==> config.mk <==
export PLATFORM = asap7
export DESIGN_NAME = zone_alarm_ctrl
export DESIGN_NICKNAME = d
export VERILOG_FILES = /design/src/rtl/zone_alarm_ctrl.sv
export SDC_FILE = /design/constraint.sdc
export NUM_CORES = 1
export LEC_CHECK = 0
export ABC_AREA = 1
export ABC_CLOCK_PERIOD_IN_PS = 400
export BUFFER_PORTS_ARGS = -buffer_cell BUFx3_ASAP7_75t_R
export CAP_MARGIN = 10
export CORE_ASPECT_RATIO = 1.2
export CORE_MARGIN = 2
export CORE_UTILIZATION = 55
export CORNER = BC
export DETAILED_ROUTE_END_ITERATION = 8
export HOLD_SLACK_MARGIN = 5.0
export PLACE_DENSITY_LB_ADDON = 0.2
export SYNTH_ARGS = -nofsm -noshare
export SYNTH_HDL_FRONTEND = slang
export SYNTH_SLANG_ARGS = --single-unit
export TNS_END_PERCENT = 10
==> constraint.sdc <==
# times in ps, capacitances in fF
create_clock -name clk -period 400 [get_ports clk]
set_input_delay 20 -clock clk [delete_from_list [all_inputs] [get_ports clk]]
set_output_delay 20 -clock clk [all_outputs]
set_load 5 [all_outputs]
==> src/rtl/zone_alarm_ctrl.sv <==
// zone_alarm_ctrl: armed/disarmed zone alarm with exit/entry delays, night mask and latched trip record
// Ports: clk, rst_n (async active-low); arm_away, arm_night, disarm requests;
//        zone_secure[ZONES] (1 = closed); state_o (DISARMED=0 EXIT=1 AWAY=2 NIGHT=3 ENTRY=4 ALARM=5);
//        alarm, armed, exit_pending, entry_pending decoded from state; arm_fail one-cycle refusal pulse;
//        tripped[ZONES] latched violated monitored zones, cleared by disarm or a new arming.
module zone_alarm_ctrl #(
  parameter int ZONES = 3,
  parameter logic [ZONES-1:0] NIGHT_MASK = 3'b110,
  parameter logic [ZONES-1:0] ENTRY_MASK = 3'b010,
  parameter int EXIT_CYCLES = 8,
  parameter int ENTRY_CYCLES = 8
) (
  input  logic             clk,
  input  logic             rst_n,
  input  logic             arm_away,
  input  logic             arm_night,
  input  logic             disarm,
  input  logic [ZONES-1:0] zone_secure,
  output logic [2:0]       state_o,
  output logic             alarm,
  output logic             armed,
  output logic             exit_pending,
  output logic             entry_pending,
  output logic             arm_fail,
  output logic [ZONES-1:0] tripped
);
  localparam logic [2:0] DISARMED = 3'd0;
  localparam logic [2:0] EXIT     = 3'd1;
  localparam logic [2:0] AWAY     = 3'd2;
  localparam logic [2:0] NIGHT    = 3'd3;
  localparam logic [2:0] ENTRY    = 3'd4;
  localparam logic [2:0] ALARM    = 3'd5;
  localparam int MAXC = (EXIT_CYCLES > ENTRY_CYCLES) ? EXIT_CYCLES : ENTRY_CYCLES;
  localparam int CW = (MAXC > 1) ? $clog2(MAXC) : 1;
  // Delays load N-1 and leave on the zero count, giving exactly N cycles in the delay state.
  localparam logic [CW-1:0] EXIT_LD  = CW'(EXIT_CYCLES - 1);
  localparam logic [CW-1:0] ENTRY_LD = CW'(ENTRY_CYCLES - 1);

  logic [2:0]       state_q, state_d;
  logic [CW-1:0]    cnt_q, cnt_d;
  logic [ZONES-1:0] trip_d;
  logic             fail_d;
  logic [ZONES-1:0] v;
  logic             hard_hit, entry_hit, night_hit, cnt_zero;

  assign v         = ~zone_secure;
  assign hard_hit  = |(v & ~ENTRY_MASK);
  assign entry_hit = |(v & ENTRY_MASK);
  assign night_hit = |(v & NIGHT_MASK);
  assign cnt_zero  = cnt_q == '0;

  always_ff @(posedge clk or negedge rst_n) begin
    if (!rst_n) begin
      state_q  <= DISARMED;
      cnt_q    <= '0;
      tripped  <= '0;
      arm_fail <= 1'b0;
    end else begin
      state_q  <= state_d;
      cnt_q    <= cnt_d;
      tripped  <= trip_d;
      arm_fail <= fail_d;
    end
  end

  always_comb begin
    state_d = state_q;
    cnt_d   = cnt_q;
    trip_d  = tripped;
    fail_d  = 1'b0;
    if (disarm) begin
      state_d = DISARMED;
      cnt_d   = '0;
      trip_d  = '0;
    end else begin
      case (state_q)
        DISARMED: begin
          if (arm_away) begin
            state_d = &zone_secure ? EXIT : DISARMED;
            cnt_d   = &zone_secure ? EXIT_LD : cnt_q;
            trip_d  = &zone_secure ? '0 : tripped;
            fail_d  = ~&zone_secure;
          end else if (arm_night) begin
            state_d = night_hit ? DISARMED : NIGHT;
            trip_d  = night_hit ? tripped : '0;
            fail_d  = night_hit;
          end
        end
        EXIT: begin
          state_d = cnt_zero ? AWAY : EXIT;
          cnt_d   = cnt_zero ? cnt_q : cnt_q - CW'(1);
        end
        AWAY: begin
          trip_d  = tripped | v;
          state_d = hard_hit ? ALARM : entry_hit ? ENTRY : AWAY;
          cnt_d   = (!hard_hit && entry_hit) ? ENTRY_LD : cnt_q;
        end
        ENTRY: begin
          // Re-securing the entry zone does not cancel the delay; only disarm does.
          trip_d  = tripped | v;
          state_d = (hard_hit || cnt_zero) ? ALARM : ENTRY;
          cnt_d   = (hard_hit || cnt_zero) ? cnt_q : cnt_q - CW'(1);
        end
        NIGHT: begin
          trip_d  = tripped | (v & NIGHT_MASK);
          state_d = night_hit ? ALARM : NIGHT;
        end
        ALARM: trip_d = tripped | v;
        default: begin
          state_d = DISARMED;
          cnt_d   = '0;
        end
      endcase
    end
  end

  always_comb begin
    state_o       = state_q;
    alarm         = state_q == ALARM;
    armed         = (state_q == AWAY) || (state_q == NIGHT) || (state_q == ENTRY);
    exit_pending  = state_q == EXIT;
    entry_pending = state_q == ENTRY;
  end
endmodule

Yosys cells after proc, flatten, opt, wreduce, memory -nomap -nowiden
Cells that the tools add are included.
{"block": "classes", "order_cmp": 0, "mux": 28, "multipliers": 0, "eq_ne": 15, "shift": 0, "n_reduce_logical": 17, "add_sub_neg": 1, "bitwise": 3, "div_mod_pow": 0}
{"op": "two-way mux 3 bit", "count": 17}
{"op": "case mux 3 bit (6 select lines)", "count": 1}
{"op": "!= test 3 bit, second input constant", "count": 5}
{"op": "case mux 3 bit (5 select lines)", "count": 1}
{"op": "!= test 4 bit, second input constant", "count": 3}
{"op": "case mux 3 bit (3 select lines)", "count": 1}
{"op": "equality test 3 x 2 -> 1 bit, second input constant", "count": 2}
{"op": "equality test 3 bit, second input constant", "count": 2}
{"op": "zero test 3 bit", "count": 2}
{"op": "two-way mux 1 bit", "count": 6}
{"op": "OR 3 bit", "count": 2}
{"op": "AND reduction 6 bit", "count": 1}
{"op": "OR reduction 2 bit", "count": 3}
{"op": "two-way mux 2 bit", "count": 2}
{"op": "AND reduction 4 bit", "count": 1}
{"op": "nonzero test 4 bit", "count": 1}
{"op": "equality test 3 x 1 -> 1 bit, second input constant", "count": 1}
{"op": "logical OR 1 bit", "count": 3}
{"op": "inverter 3 bit", "count": 1}
{"op": "AND reduction 3 bit", "count": 1}
{"op": "OR reduction 3 bit", "count": 1}
{"op": "subtractor 3 x 1 -> 3 bit, second input constant", "count": 1}
{"op": "zero test 1 bit", "count": 2}
{"op": "!= test 2 x 1 -> 1 bit, second input constant", "count": 1}
{"op": "other kinds (3)", "count": 3}
{"block": "word_totals", "mem_bits_ro": 0, "regBits": 10, "latch_bits": 0, "mem_bits_rw": 0, "n_memories": 0, "out_inout_bits": 11}

Depth between registers and ports, before layout
Gate-level depths: netlist (run 1).
{"block": "depth", "word_depth": 7, "mapped_depth": 9}

Worst setup path before layout (run 1)
OpenSTA, ideal clock, no wires.
{"block": "synth_timing", "path_kind": "reg-to-reg", "start": "reg state_q[2] (netlist: state_o[2])", "end": "reg cnt_q[2]", "path_slack_ps": 222.7, "stages_incl_launch_ff": 10, "setup_time_ps": 14.9, "n_path_buf": 1, "arrival_ps": 162.4, "path_cell_list": "DFFASRHQNx1 BUFx12f INVx4 NOR2x1 NAND2x1 AOI21x1 NOR2x2 INVx4 OAI21x1 NAND2x2"}
{"block": "synth_between", "elab_chain_len": 4}
{"item": "from (decl)", "line_no": "39", "source": "logic [2:0] state_q, state_d;"}
{"item": "from (signal assigned)", "line_no": "59", "source": "state_q <= state_d;"}
{"item": "equality test 3 bit or equality test 3 x 2 -> 1 bit (tied branches)", "line_no": "76", "source": "case (state_q)"}
{"item": "OR reduction 2 bit (no line)"}
{"item": "case mux 3 bit (5 select lines) or != test 2 x 1 -> 1 bit (tied branches)"}
{"item": "two-way mux 3 bit or AND reduction 6 bit (tied branches)"}
{"item": "to (signal assigned)", "line_no": "60", "source": "cnt_q <= cnt_d;"}
{"item": "to (decl)", "line_no": "40", "source": "logic [CW-1:0] cnt_q, cnt_d;"}
Parallel ways exist; a longest one is shown, timed or not.
A chain may end at the register's enable or synchronous reset.

Final worst setup path (run 1)
{"block": "layout_timing", "start": "reg state_q[2] (netlist: state_o[2])", "end": "reg cnt_q[1]"}
The elaborated chain is that of the path after synthesis.

==> metrics.md, run 1 <==
| Metric | Value |
|---|---|
| Period utilization | `53.8%` |
| Average size of a mapped cell | `0.124 µm²` |
| Synth Instances | `134` |
| VDD IR-drop max | `4.06 mV` |
| Largest cells by area after synthesis | `DFFASRHQNx1 23%, OAI21x1 11%, NAND2x1 9.5%` |
| Area leader, netlist | `DFFASRHQNx1` |
| CTS resizes | `0` |
| CTS max path bufs | `2` |
| Fmax | `4650 MHz` |
| Tmin final | `215 ps` |
| CP startpoint kind | `register` |
| Ys async rst share | `100%` |
| GP Congestion | `0.530` |
| Synthesized cell area | `16.6 µm²` |
| WS Path Type | `register to register` |
| Later-pin clock latency in the skew report | `29 ps` |
| Share of cells above drive strength 1 | `28.6%` |
| Slew @ Worst Pin | `89.0 ps` |
| Post-synth top area share | `22.8%` |
| Register area | `3.79 µm²` |
| Area taken by multi-input logic gates | `10.7 µm²` |
| Fin. max-slew vios | `0` |
| Worst-path clk slew | `14 ps` |
| Die Wd | `9.01 µm` |
| Root Driver | `BUFx2` |
| Antenna Cells | `0` |
| Finished layout cell area | `19.4 µm²` |
| Final Hold Viols | `0` |
| Core ar. | `27.9 µm²` |
| Vias in the first global route | `1142` |
| CTS tree | `built` |
| Max Cap Viol | `0` |
| Post-DP Area | `19.1 µm²` |
| Drt total wl | `312 µm` |
| Post-DP HPWL | `273 µm` |
| Final ANT Viol Nets | `0` |
| Total grt overflow | `0` |
| Overall Global Routing Usage | `4.60%` |
| Die ar. | `90.3 µm²` |
| Setup TNS | `0 ps` |
| Layout area overhead | `17.0%` |
| Max FO, Critical Path | `8` |
| Wirelength per Cell | `1.54 µm` |
| Die Ht | `10.0 µm` |
| Setup violation total in the final timing report | `0` |
| Post-synth top cells | `18 x INVx1, 18 x NAND2x1, 16 x OAI21x1, 13 x NOR2x1, 10 x DFFASRHQNx1` |
| I/O pin count | `19` |
| Sequential share of the synthesized area | `22.8%` |
| Hold WS | `11.4 ps` |
| Synth unique cells | `30` |
| Fillers | `159` |
| Largest net degree at the start of global routing | `11` |
| Vias per cell | `5.70` |
| Num CTS Buffers | `3` |
| Critical path required time | `416 ps` |
| Slew headroom | `72.2%` |
| Initial Util | `59.6%` |
| Pre-antenna DRT Iters | `2` |
| First-pass GRT wire length | `538 µm` |
| PortBufs | `18` |
| Clk_skew | `1.46 ps` |
| H-Tree Depth | `1` |
| Worst EP arrival | `231 ps` |
| Pwr dens | `10200 nW/µm²` |
| Worst Setup End Kind | `register` |
| Nets | `171` |
| Leak | `10.7 nW` |
| Seq cells post-synth | `10` |
| Synth Flop Type | `DFFASRHQNx1` |
| Ys Warns | `1` |
| DRT iter0 DRCs | `9` |
| RSZ-0062 raised after global routing | `no` |
| DRC viols | `0` |
| Site row count | `21` |
| Vias | `1158` |
| Worst min path class | `input port to register` |
| Final core occ | `69.7%` |
| Clock sinks | `10` |
| Status | `complete, no violations` |
[cells in the final DEF (no fill, tap or decap)]
cell type    Yosys  routed
AND2x2           2       2
INVx2            2       2
NOR2x1          13      13
INVx1           18      18
BUFx2            1       5
INVx3            1       1
AND3x1           1       1
XNOR2x2          1       1
DFFASRHQNx1     10      10
OR3x1            1       1
AND4x1           1       1
TIEHIx1          1      10
NOR3x1           2       2
NAND3x1          9       9
OR4x1            1       1
XOR2x2           1       1
OAI21x1         16      16
OA21x2           1       1
OA211x2          1       1
BUFx3            0      18
NOR2x2           3       3
NOR3x2           1       1
INVx4            4       4
AO21x1           7       7
AOI211x1         2       2
AOI21x1          6       6
NAND2x2          6       6
NAND2x1         18      18
[power breakdown]
part | switching [W] | leakage (nW) | internal [W]
clock network | 0.0000123 | 0.130 | 0.0000101
registers | 0.0000156 | 1.07 | 0.0000395
logic | 0.0000744 | 9.48 | 0.0000466
[final timing paths]
check,cells after the start,slack (ps),to,start
setup / recovery,7,185,cnt_q[1],state_o[2]
hold / removal,3,11,tripped[2],zone_secure[2]
setup reg to reg,7,185,cnt_q[1],state_o[2]
hold reg to reg,1,44,tripped[0],tripped[0]
max in group asynchronous,3,377,cnt_q[2],rst_n
min in group asynchronous,3,12,state_o[1],rst_n
[flip-flops by register name, indices dropped and copies added (netlist names)]
signal    cells
cnt_q         3
tripped       3
arm_fail      1
state_o       3
[critical path: stages, from the launching register on]
cell         delay [ps]
DFFASRHQNx1          76
NAND2x2              40
NOR2x1               17
NAND2x1              16
NAND2x1               8
OAI21x1              19
NAND3x1              15
NAND2x2               9
[cell type report]
type	count	share of cell area (%)
Inverter	25	6.83
Multi-Input combinational cell	93	55.1
Timing Repair Buffer	20	8.86
Sequential cell	10	19.5
Clock buffer	3	1.13
Tie cell	10	2.25
Tap cell	42	6.31
[cells by family (layout without fill, tap and decap cells)]
kind of cell           count (synthesis)  in the layout  synth area share, %
other                                  1             10                0.264
AND/OR/NAND/NOR                       58             58                 40.0
flip-flops                            10             10                 22.8
AO/OA/AOI/OAI                         33             33                 22.6
buffers and inverters                 30             48                 12.4
XOR/XNOR                               2              2                 1.93
[repair_timing]
item                                   4_1_cts  5_1_grt
hold buffers                                 2        0
endpoints found under the hold margin       10        0
setup buffers                                0        0
[routing by layer]
layer,GRT usage [%],routed length (µm),vias up
M1,-,-,468
M5,1.14,7,0
M6,0,0,0
M4,1.98,27,10
M2,9.71,115,632
M7,0,0,-
M3,9.46,162,48
[through the flow]
stage          cells  total power [W]  setup WS [ps]
5_1_grt          203         0.000206            179
6_report         203         0.000199            185
3_3_place_gp     198         0.000175            189
4_1_cts          203         0.000199            185
3_5_place_dp     198         0.000177            187
2_1_floorplan    143         0.000163            223
(Power assumes the default switching activity.)
==> run 2: changes to the inputs <==
ABC_CLOCK_PERIOD_IN_PS = 205   (was 400)
clock period = 205 ps   (was 400 ps; I/O delays follow)
==> run 2 against run 1 <==
Net effect:
- total power rose by 110%
- register-to-register slack worse by 170 ps
- critical path type unchanged
- flip-flop and latch count is the same
- design area increased by 3.8%
- combinational power is 110% higher
- worst setup slack got worse by 170 ps
- largest cell class unchanged
- critical endpoint is now cnt_q[0]
==> metrics.md, run 2 (same netlist as run 1, synthesis figures left out) <==
| Metric | Value |
|---|---|
| Status | `complete, no violations (unchanged)` |
| Register area | `3.79 µm² (unchanged)` |
| DRC viols | `0 (unchanged)` |
| WS Path Type | `register to register (unchanged)` |
| Pwr dens | `20700 nW/µm² (was 10200 nW/µm²)` |
| Int Pwr | `0.000213 W (was 0.0000962 W)` |
| Leak | `11.4 nW (was 10.7 nW)` |
| Crit path cell chain | `BUFx3 -> INVx4 -> NOR2x1 -> NAND2x1 -> AOI21x1 -> NOR2x2 -> INVx4 -> OAI21x1 -> NAND2x2 (was NAND2x2 -> NOR2x1 -> NAND2x1 -> NAND2x1 -> OAI21x1 -> NAND3x1 -> NAND2x2)` |
| Share of cells above drive strength 1 | `32.0% (was 28.6%)` |
| Period utilization | `92.0% (was 53.8%)` |
| Overall Global Routing Usage | `4.66% (was 4.60%)` |
| Largest net degree at the start of global routing | `11 (unchanged)` |
| Slew @ Worst Pin | `47.8 ps (was 89.0 ps)` |
| Clock power share | `16.6% (was 11.3%)` |
| Slew headroom | `85.0% (was 72.2%)` |
| Worst min path class | `input port to register (unchanged)` |
| Hold buffers post-CTS | `5 (was 2)` |
| VDD IR-drop max | `9.20 mV (was 4.06 mV)` |
| Nets | `178 (was 171)` |
| Final core occ | `72.3% (was 69.7%)` |
| Switch Pwr | `0.000204 W (was 0.000102 W)` |
| H-Tree Depth | `1 (unchanged)` |
| CTS max path bufs | `2 (unchanged)` |
| Fmax | `5300 MHz (was 4650 MHz)` |
| Seq pwr share | `23.0% (was 27.8%)` |
| Later-pin clock latency in the skew report | `30 ps (was 29 ps)` |
| Initial Util | `59.6% (unchanged)` |
| Die ar. | `90.3 µm² (unchanged)` |
| Root Driver | `BUFx2 (unchanged)` |
| Most common cell after layout, fill and taps aside | `BUFx3` |
| Pre-antenna DRT Iters | `2 (unchanged)` |
| Final ANT Viol Nets | `0 (unchanged)` |
| Drt total wl | `322 µm (was 312 µm)` |
| Fin. max-slew vios | `0 (unchanged)` |
| Site row count | `21 (unchanged)` |
| First-pass GRT wire length | `542 µm (was 538 µm)` |
| Tmin final | `189 ps (was 215 ps)` |
| Total grt overflow | `0 (unchanged)` |
| Area taken by multi-input logic gates | `10.7 µm² (unchanged)` |
| Fillers | `170 (was 159)` |
| Post-DP HPWL | `273 µm (about the same)` |
| Number of buffer and inverter stages on the critical path | `3 (was 0)` |
| Vias in the first global route | `1164 (was 1142)` |
| Reg2Reg Setup Slack | `16 ps (was 185 ps)` |
| Slowest CP cell | `DFFASRHQNx1 (unchanged)` |
| Worst Setup End Kind | `register (unchanged)` |
| Switching part of the total power | `48.9% (was 51.5%)` |
| Logic pwr share | `60.4% (was 60.9%)` |
| Largest stage delay on the critical path | `40 ps (was 76 ps)` |
| Core ar. | `27.9 µm² (unchanged)` |
| Wirelength per Cell | `1.53 µm (was 1.54 µm)` |
| Antenna Cells | `0 (unchanged)` |
| M4 wire len | `30 µm (was 27 µm)` |
| Setup Fix Bufs, Post-CTS | `0 (unchanged)` |
| Final Hold Viols | `0 (unchanged)` |
| Setup TNS | `0 ps (unchanged)` |
| Vias per cell | `5.63 (was 5.70)` |
| Die Ht | `10.0 µm (unchanged)` |
| Num CTS Buffers | `3 (unchanged)` |
| I/O pin count | `19 (unchanged)` |
| Setup violation total in the final timing report | `0 (unchanged)` |
| Detailed-routing wirelength on M2 | `116 µm (was 115 µm)` |
| Worst EP arrival | `206 ps (was 231 ps)` |
| RSZ-0062 raised after global routing | `no (unchanged)` |
| Die Wd | `9.01 µm (unchanged)` |
| M3 WL | `167 µm (was 162 µm)` |
| DRT iter0 DRCs | `26 (was 9)` |
| Layout area overhead | `21.4% (was 17.0%)` |
| Most frequent cells in the layout | `21 x BUFx3, 18 x INVx1, 18 x NAND2x1 (was 18 x INVx1, 18 x NAND2x1, 18 x BUFx3)` |
| CTS tree | `built (unchanged)` |
| Clk_skew | `2.30 ps (was 1.46 ps)` |
| Crit-path most repeated cell | `INVx4` |
| Max FO, Critical Path | `8 (unchanged)` |
| Top delay family on crit path | `simple AND/OR/NAND/NOR gates (unchanged)` |
| PortBufs | `18 (unchanged)` |
| Critical path required time | `223 ps (was 416 ps)` |
| Clock sinks | `10 (unchanged)` |
| GP Congestion | `0.504 (was 0.530)` |
| CP startpoint kind | `register (unchanged)` |
| Vias | `1187 (was 1158)` |
| Worst-path clk slew | `15 ps (was 14 ps)` |
| Power, Total | `0.000417 W (was 0.000199 W)` |
| CTS resizes | `0 (unchanged)` |
| Max Cap Viol | `0 (unchanged)` |
-- run 2: final cells by class --
class | count | area share (%)
inverters | 25 | 6.58
multi-input cells | 93 | 53.1
well taps | 42 | 6.08
clock buffers | 4 | 1.95
tie cells | 10 | 2.17
repair buffers | 27 | 11.3
flip-flops and latches | 10 | 18.8
-- run 2: final timing paths --
kind,from,endpoint,depth (start not counted)
worst min register to register,tripped[0],tripped[0],1
worst min-delay path,arm_away,arm_fail,4
max in group asynchronous,rst_n,arm_fail,4
worst max-delay path,state_o[2],cnt_q[0],9
worst max register to register,state_o[2],cnt_q[0],9
min in group asynchronous,rst_n,cnt_q[2],4
-- run 2: worst reg2reg max path, delay by kind of cell (launching register included) --
kind | cells | stage delay (ps)
AOI/OAI and AO/OA | 2 | 26
buffers and inverters | 3 | 46
DFF | 1 | 40
and+or+nand+nor | 4 | 64
-- run 2: per-layer routing --
layer	vias up	share of wire (%)	GRT usage [%]
M1	483	-	-
M2	645	36	9.56
M3	49	52	9.42
M4	10	9.3	2.26
M5	0	2.5	1.41
M6	0	0	0
M7	-	0	0
-- run 2: stage by stage --
stage / std cells / worst slack (ps) / cell area (µm²) / hold slack (ps)
after floorplan: 143 / 27.7 / 17.0 / -6.65
after global placement: 201 / 22.2 / 19.3 / 14.7
after detailed placement: 201 / 19.9 / 19.3 / 14.7
after CTS: 210 / 18.4 / 20.1 / 5.21
after global routing: 211 / 10.4 / 20.1 / 6.17
final: 211 / 16.4 / 20.1 / 5.90
-- run 2: power groups by stage --
| stage | sequential, W | clock, W | combinational [W] |
|---|---|---|---|
| global placement | 0.0000969 | 0 | 0.000248 |
| floorplan | 0.0000909 | 0 | 0.000226 |
| detailed placement | 0.0000974 | 0 | 0.000251 |
| finish | 0.0000959 | 0.0000693 | 0.000252 |
| global route | 0.0000969 | 0.0000719 | 0.000264 |
| CTS | 0.0000957 | 0.0000692 | 0.000253 |
==> run 3: changes to the inputs <==
ABC_AREA = 0   (was 1)
CTS_CLUSTER_SIZE = 12   (was unset)
==> run 3 against run 2 <==
Net effect:
- fmax grew 1.2%
- first-iteration DRC count increased by 92%
- total power is 35% lower
- worst hold slack improved by 0.45 ps
- critical path type unchanged
- largest cell class unchanged
==> metrics.md, run 3 <==
| Metric | Value |
|---|---|
| Die Ht | `9.27 µm (was 10.0 µm)` |
| Worst path depth | `5 (was 9)` |
| Antenna Cells | `0 (unchanged)` |
| Fin. max-slew vios | `0 (unchanged)` |
| Crit path cell chain | `AND2x4 -> OA211x2 -> NOR2x1 -> AO31x2 -> AO32x1 (was BUFx3 -> INVx4 -> NOR2x1 -> NAND2x1 -> AOI21x1 -> NOR2x2 -> INVx4 -> OAI21x1 -> NAND2x2)` |
| Detailed-routing wirelength on M2 | `93 µm (was 116 µm)` |
| Post-synth top area share | `29.7% (was 22.8%)` |
| First-pass GRT wire length | `481 µm (was 542 µm)` |
| Leak | `9.07 nW (was 11.4 nW)` |
| Die ar. | `77.8 µm² (was 90.3 µm²)` |
| WS Path Type | `register to register (unchanged)` |
| Sequential share of the synthesized area | `29.7% (was 22.8%)` |
| Pre-antenna DRT Iters | `3 (was 2)` |
| Most frequent cells in the layout | `22 x BUFx3, 14 x INVx1, 12 x AO21x1 (was 21 x BUFx3, 18 x INVx1, 18 x NAND2x1)` |
| Dpl cells | `167 (was 201)` |
| Nets | `149 (was 178)` |
| Later-pin clock latency in the skew report | `28 ps (was 30 ps)` |
| Worst-path clk slew | `13 ps (was 15 ps)` |
| Number of buffer and inverter stages on the critical path | `0 (was 3)` |
| Setup TNS | `0 ps (unchanged)` |
| Worst r2r src | `state_o[1] (was state_o[2])` |
| Finished layout cell area | `16.2 µm² (was 20.1 µm²)` |
| Area share of fa/ha/maj cells after synthesis | `1.03% (was 0%)` |
| Status | `complete, no violations (unchanged)` |
| Seq pwr share | `32.2% (was 23.0%)` |
| Synthesized cell area | `12.7 µm² (was 16.6 µm²)` |
| CTS tree | `built (unchanged)` |
| Core ar. | `21.0 µm² (was 27.9 µm²)` |
| Post-DP HPWL | `233 µm (was 273 µm)` |
| Vias in the first global route | `1031 (was 1164)` |
| Power, Total | `0.000270 W (was 0.000417 W)` |
| Slew @ Worst Pin | `65.1 ps (was 47.8 ps)` |
| Setup violation total in the final timing report | `0 (unchanged)` |
| Pwr dens | `16700 nW/µm² (was 20700 nW/µm²)` |
| Slowest CP cell | `DFFASRHQNx1 (unchanged)` |
| GP Congestion | `0.544 (was 0.504)` |
| Fmax | `5370 MHz (was 5300 MHz)` |
| I/O pin count | `19 (unchanged)` |
| Post-route insts no fill | `175 (was 211)` |
| Reg2Reg Setup Slack | `19 ps (was 16 ps)` |
| Setup Fix Bufs, Post-CTS | `0 (unchanged)` |
| DRC viols | `0 (unchanged)` |
| Simple-gate portion of the synthesized area | `25.7% (was 40.0%)` |
| Largest cells by area after synthesis | `DFFASRHQNx1 30%, AO21x1 8.2%, AOI21x1 5.5% (was DFFASRHQNx1 23%, OAI21x1 11%, NAND2x1 9.5%)` |
| Max Cap Viol | `0 (unchanged)` |
| Worst Setup End Kind | `register (unchanged)` |
| Post-synthesis xor/xnor area fraction | `1.26% (was 1.93%)` |
| Share of cells above drive strength 1 | `33.8% (was 32.0%)` |
| Synth Instances | `105 (was 134)` |
| Slew headroom | `79.7% (was 85.0%)` |
| Site row count | `18 (was 21)` |
| Root Driver | `BUFx2 (unchanged)` |
| Total grt overflow | `0 (unchanged)` |
| Post-synthesis compound-gate area fraction | `31.5% (was 22.6%)` |
| Post-synth top cells | `14 x INVx1, 12 x AO21x1, 10 x DFFASRHQNx1, 8 x NAND2x1, 7 x NOR2x1 (was 18 x INVx1, 18 x NAND2x1, 16 x OAI21x1, 13 x NOR2x1, 10 x DFFASRHQNx1)` |
| Area leader, netlist | `DFFASRHQNx1 (unchanged)` |
| Critical path required time | `220 ps (was 223 ps)` |
| Tmin final | `186 ps (was 189 ps)` |
| Int Pwr | `0.000157 W (was 0.000213 W)` |
| Vias | `1077 (was 1187)` |
| PortBufs | `18 (unchanged)` |
| Switching part of the total power | `41.9% (was 48.9%)` |
| Ys async rst share | `100% (unchanged)` |
| H-Tree Depth | `1 (unchanged)` |
| Die Wd | `8.39 µm (was 9.01 µm)` |
| Drt total wl | `284 µm (was 322 µm)` |
| Worst setup endpoint | `cnt_q[0] (unchanged)` |
| CTS max path bufs | `2 (unchanged)` |
| Seq cells post-synth | `10 (unchanged)` |
| Worst EP arrival | `201 ps (was 206 ps)` |
| Switch Pwr | `0.000113 W (was 0.000204 W)` |
| Logic pwr share | `52.1% (was 60.4%)` |
| Top delay family on crit path | `flip-flops (was simple AND/OR/NAND/NOR gates)` |
| RSZ-0062 raised after global routing | `no (unchanged)` |
| Period utilization | `90.9% (was 92.0%)` |
| Hold WS | `6.34 ps (was 5.90 ps)` |
| Worst min path class | `input port to register (unchanged)` |
| Clock power share | `15.7% (was 16.6%)` |
| Overall Global Routing Usage | `4.75% (was 4.66%)` |
| Synth Flop Type | `DFFASRHQNx1 (unchanged)` |
| VDD IR-drop max | `6.49 mV (was 9.20 mV)` |
| Clock sinks | `10 (unchanged)` |
| Initial Util | `60.7% (was 59.6%)` |
| Post-DP Area | `15.6 µm² (was 19.3 µm²)` |
| Worst Reg-to-Reg Cells | `5 (was 9)` |
| Final ANT Viol Nets | `0 (unchanged)` |
| Crit path from | `state_o[1] (was state_o[2])` |
| Max FO, Critical Path | `8 (unchanged)` |
| M4 wire len | `37 µm (was 30 µm)` |
| Clk_skew | `1.73 ps (was 2.30 ps)` |
| Largest stage delay on the critical path | `67 ps (was 40 ps)` |
| Ys Warns | `1 (unchanged)` |
| Synth unique cells | `31 (was 30)` |
| Layout area overhead | `27.0% (was 21.4%)` |
| Most common cell after layout, fill and taps aside | `BUFx3 (unchanged)` |
| Average size of a mapped cell | `0.121 µm² (was 0.124 µm²)` |
| Num CTS Buffers | `3 (unchanged)` |
| CP startpoint kind | `register (unchanged)` |
| Most common cell in the synthesized netlist | `INVx1` |
| Vias per cell | `6.15 (was 5.63)` |
| M3 WL | `141 µm (was 167 µm)` |
| DRT iter0 DRCs | `50 (was 26)` |
| FF-to-FF End | `cnt_q[0] (unchanged)` |
| Final Hold Viols | `0 (unchanged)` |
| Largest net degree at the start of global routing | `11 (unchanged)` |
| Largest family of logic cells by synthesized area | `compound AO/OA/AOI/OAI gates (was simple AND/OR/NAND/NOR gates)` |
| Wirelength per Cell | `1.62 µm (was 1.53 µm)` |
run 3: area by class of cell:
class,count,area (µm²)
clock buffer,3,0.219
fill,119,4.81
inverter,17,0.816
multi-input combinational,72,7.58
sequential,10,3.79
tap,36,1.05
tie,10,0.437
timing repair buffer,27,2.29
run 3: cell families after synthesis:
logic type / count (synthesis)
xor gates and xnor gates: 1
and+or+nand+nor: 34
AOI/OAI and AO/OA: 36
other: 1
buffers and inverters: 22
DFF: 10
adders and majority gates: 1
run 3: metrics by stage:
step           setup slack (ps)  util [%]
2_1_floorplan              35.4         -
3_3_place_gp               24.6      74.3
3_5_place_dp               22.1      74.3
4_1_cts                    19.7      77.1
5_1_grt                    14.2      77.1
6_report                   18.6      77.1
run 3: repair_timing:
action                                  CTS  global route
endpoints found under the setup margin    0             0
resized for setup                         0             0
hold buffers                              5             0
endpoints found under the hold margin    12             0
run 3: worst min path at each step:
stage | startpoint | endpoint | slack, ps | depth (start not counted)
floorplan | rst_n | arm_fail | -7 | 0
global placement | rst_n | tripped[1] | 15 | 1
detailed placement | rst_n | tripped[1] | 15 | 1
CTS | disarm | cnt_q[1] | 6 | 3
global route | disarm | cnt_q[1] | 6 | 3
finish | disarm | cnt_q[1] | 6 | 3
run 3: metal layers:
| metal | global-route usage (%) | part of all wire, % |
|---|---|---|
| M7 | 0 | 0 |
| M6 | 0 | 0 |
| M5 | 2.34 | 4.2 |
| M4 | 1.34 | 13 |
| M3 | 9.63 | 50 |
| M2 | 9.71 | 33 |
run 3: worst reg2reg max path, delay by kind of cell (launching register included):
kind	cells	stage delay [ps]
and+or+nand+nor	2	38
DFF	1	67
AOI/OAI and AO/OA	3	67
run 3: power by group through the flow:
stage | registers, W | clock network [W] | logic (W)
finish | 0.0000872 | 0.0000425 | 0.000141
global route | 0.0000881 | 0.0000453 | 0.000147
CTS | 0.0000870 | 0.0000429 | 0.000141
detailed placement | 0.0000883 | 0 | 0.000138
global placement | 0.0000882 | 0 | 0.000137
floorplan | 0.0000834 | 0 | 0.000112
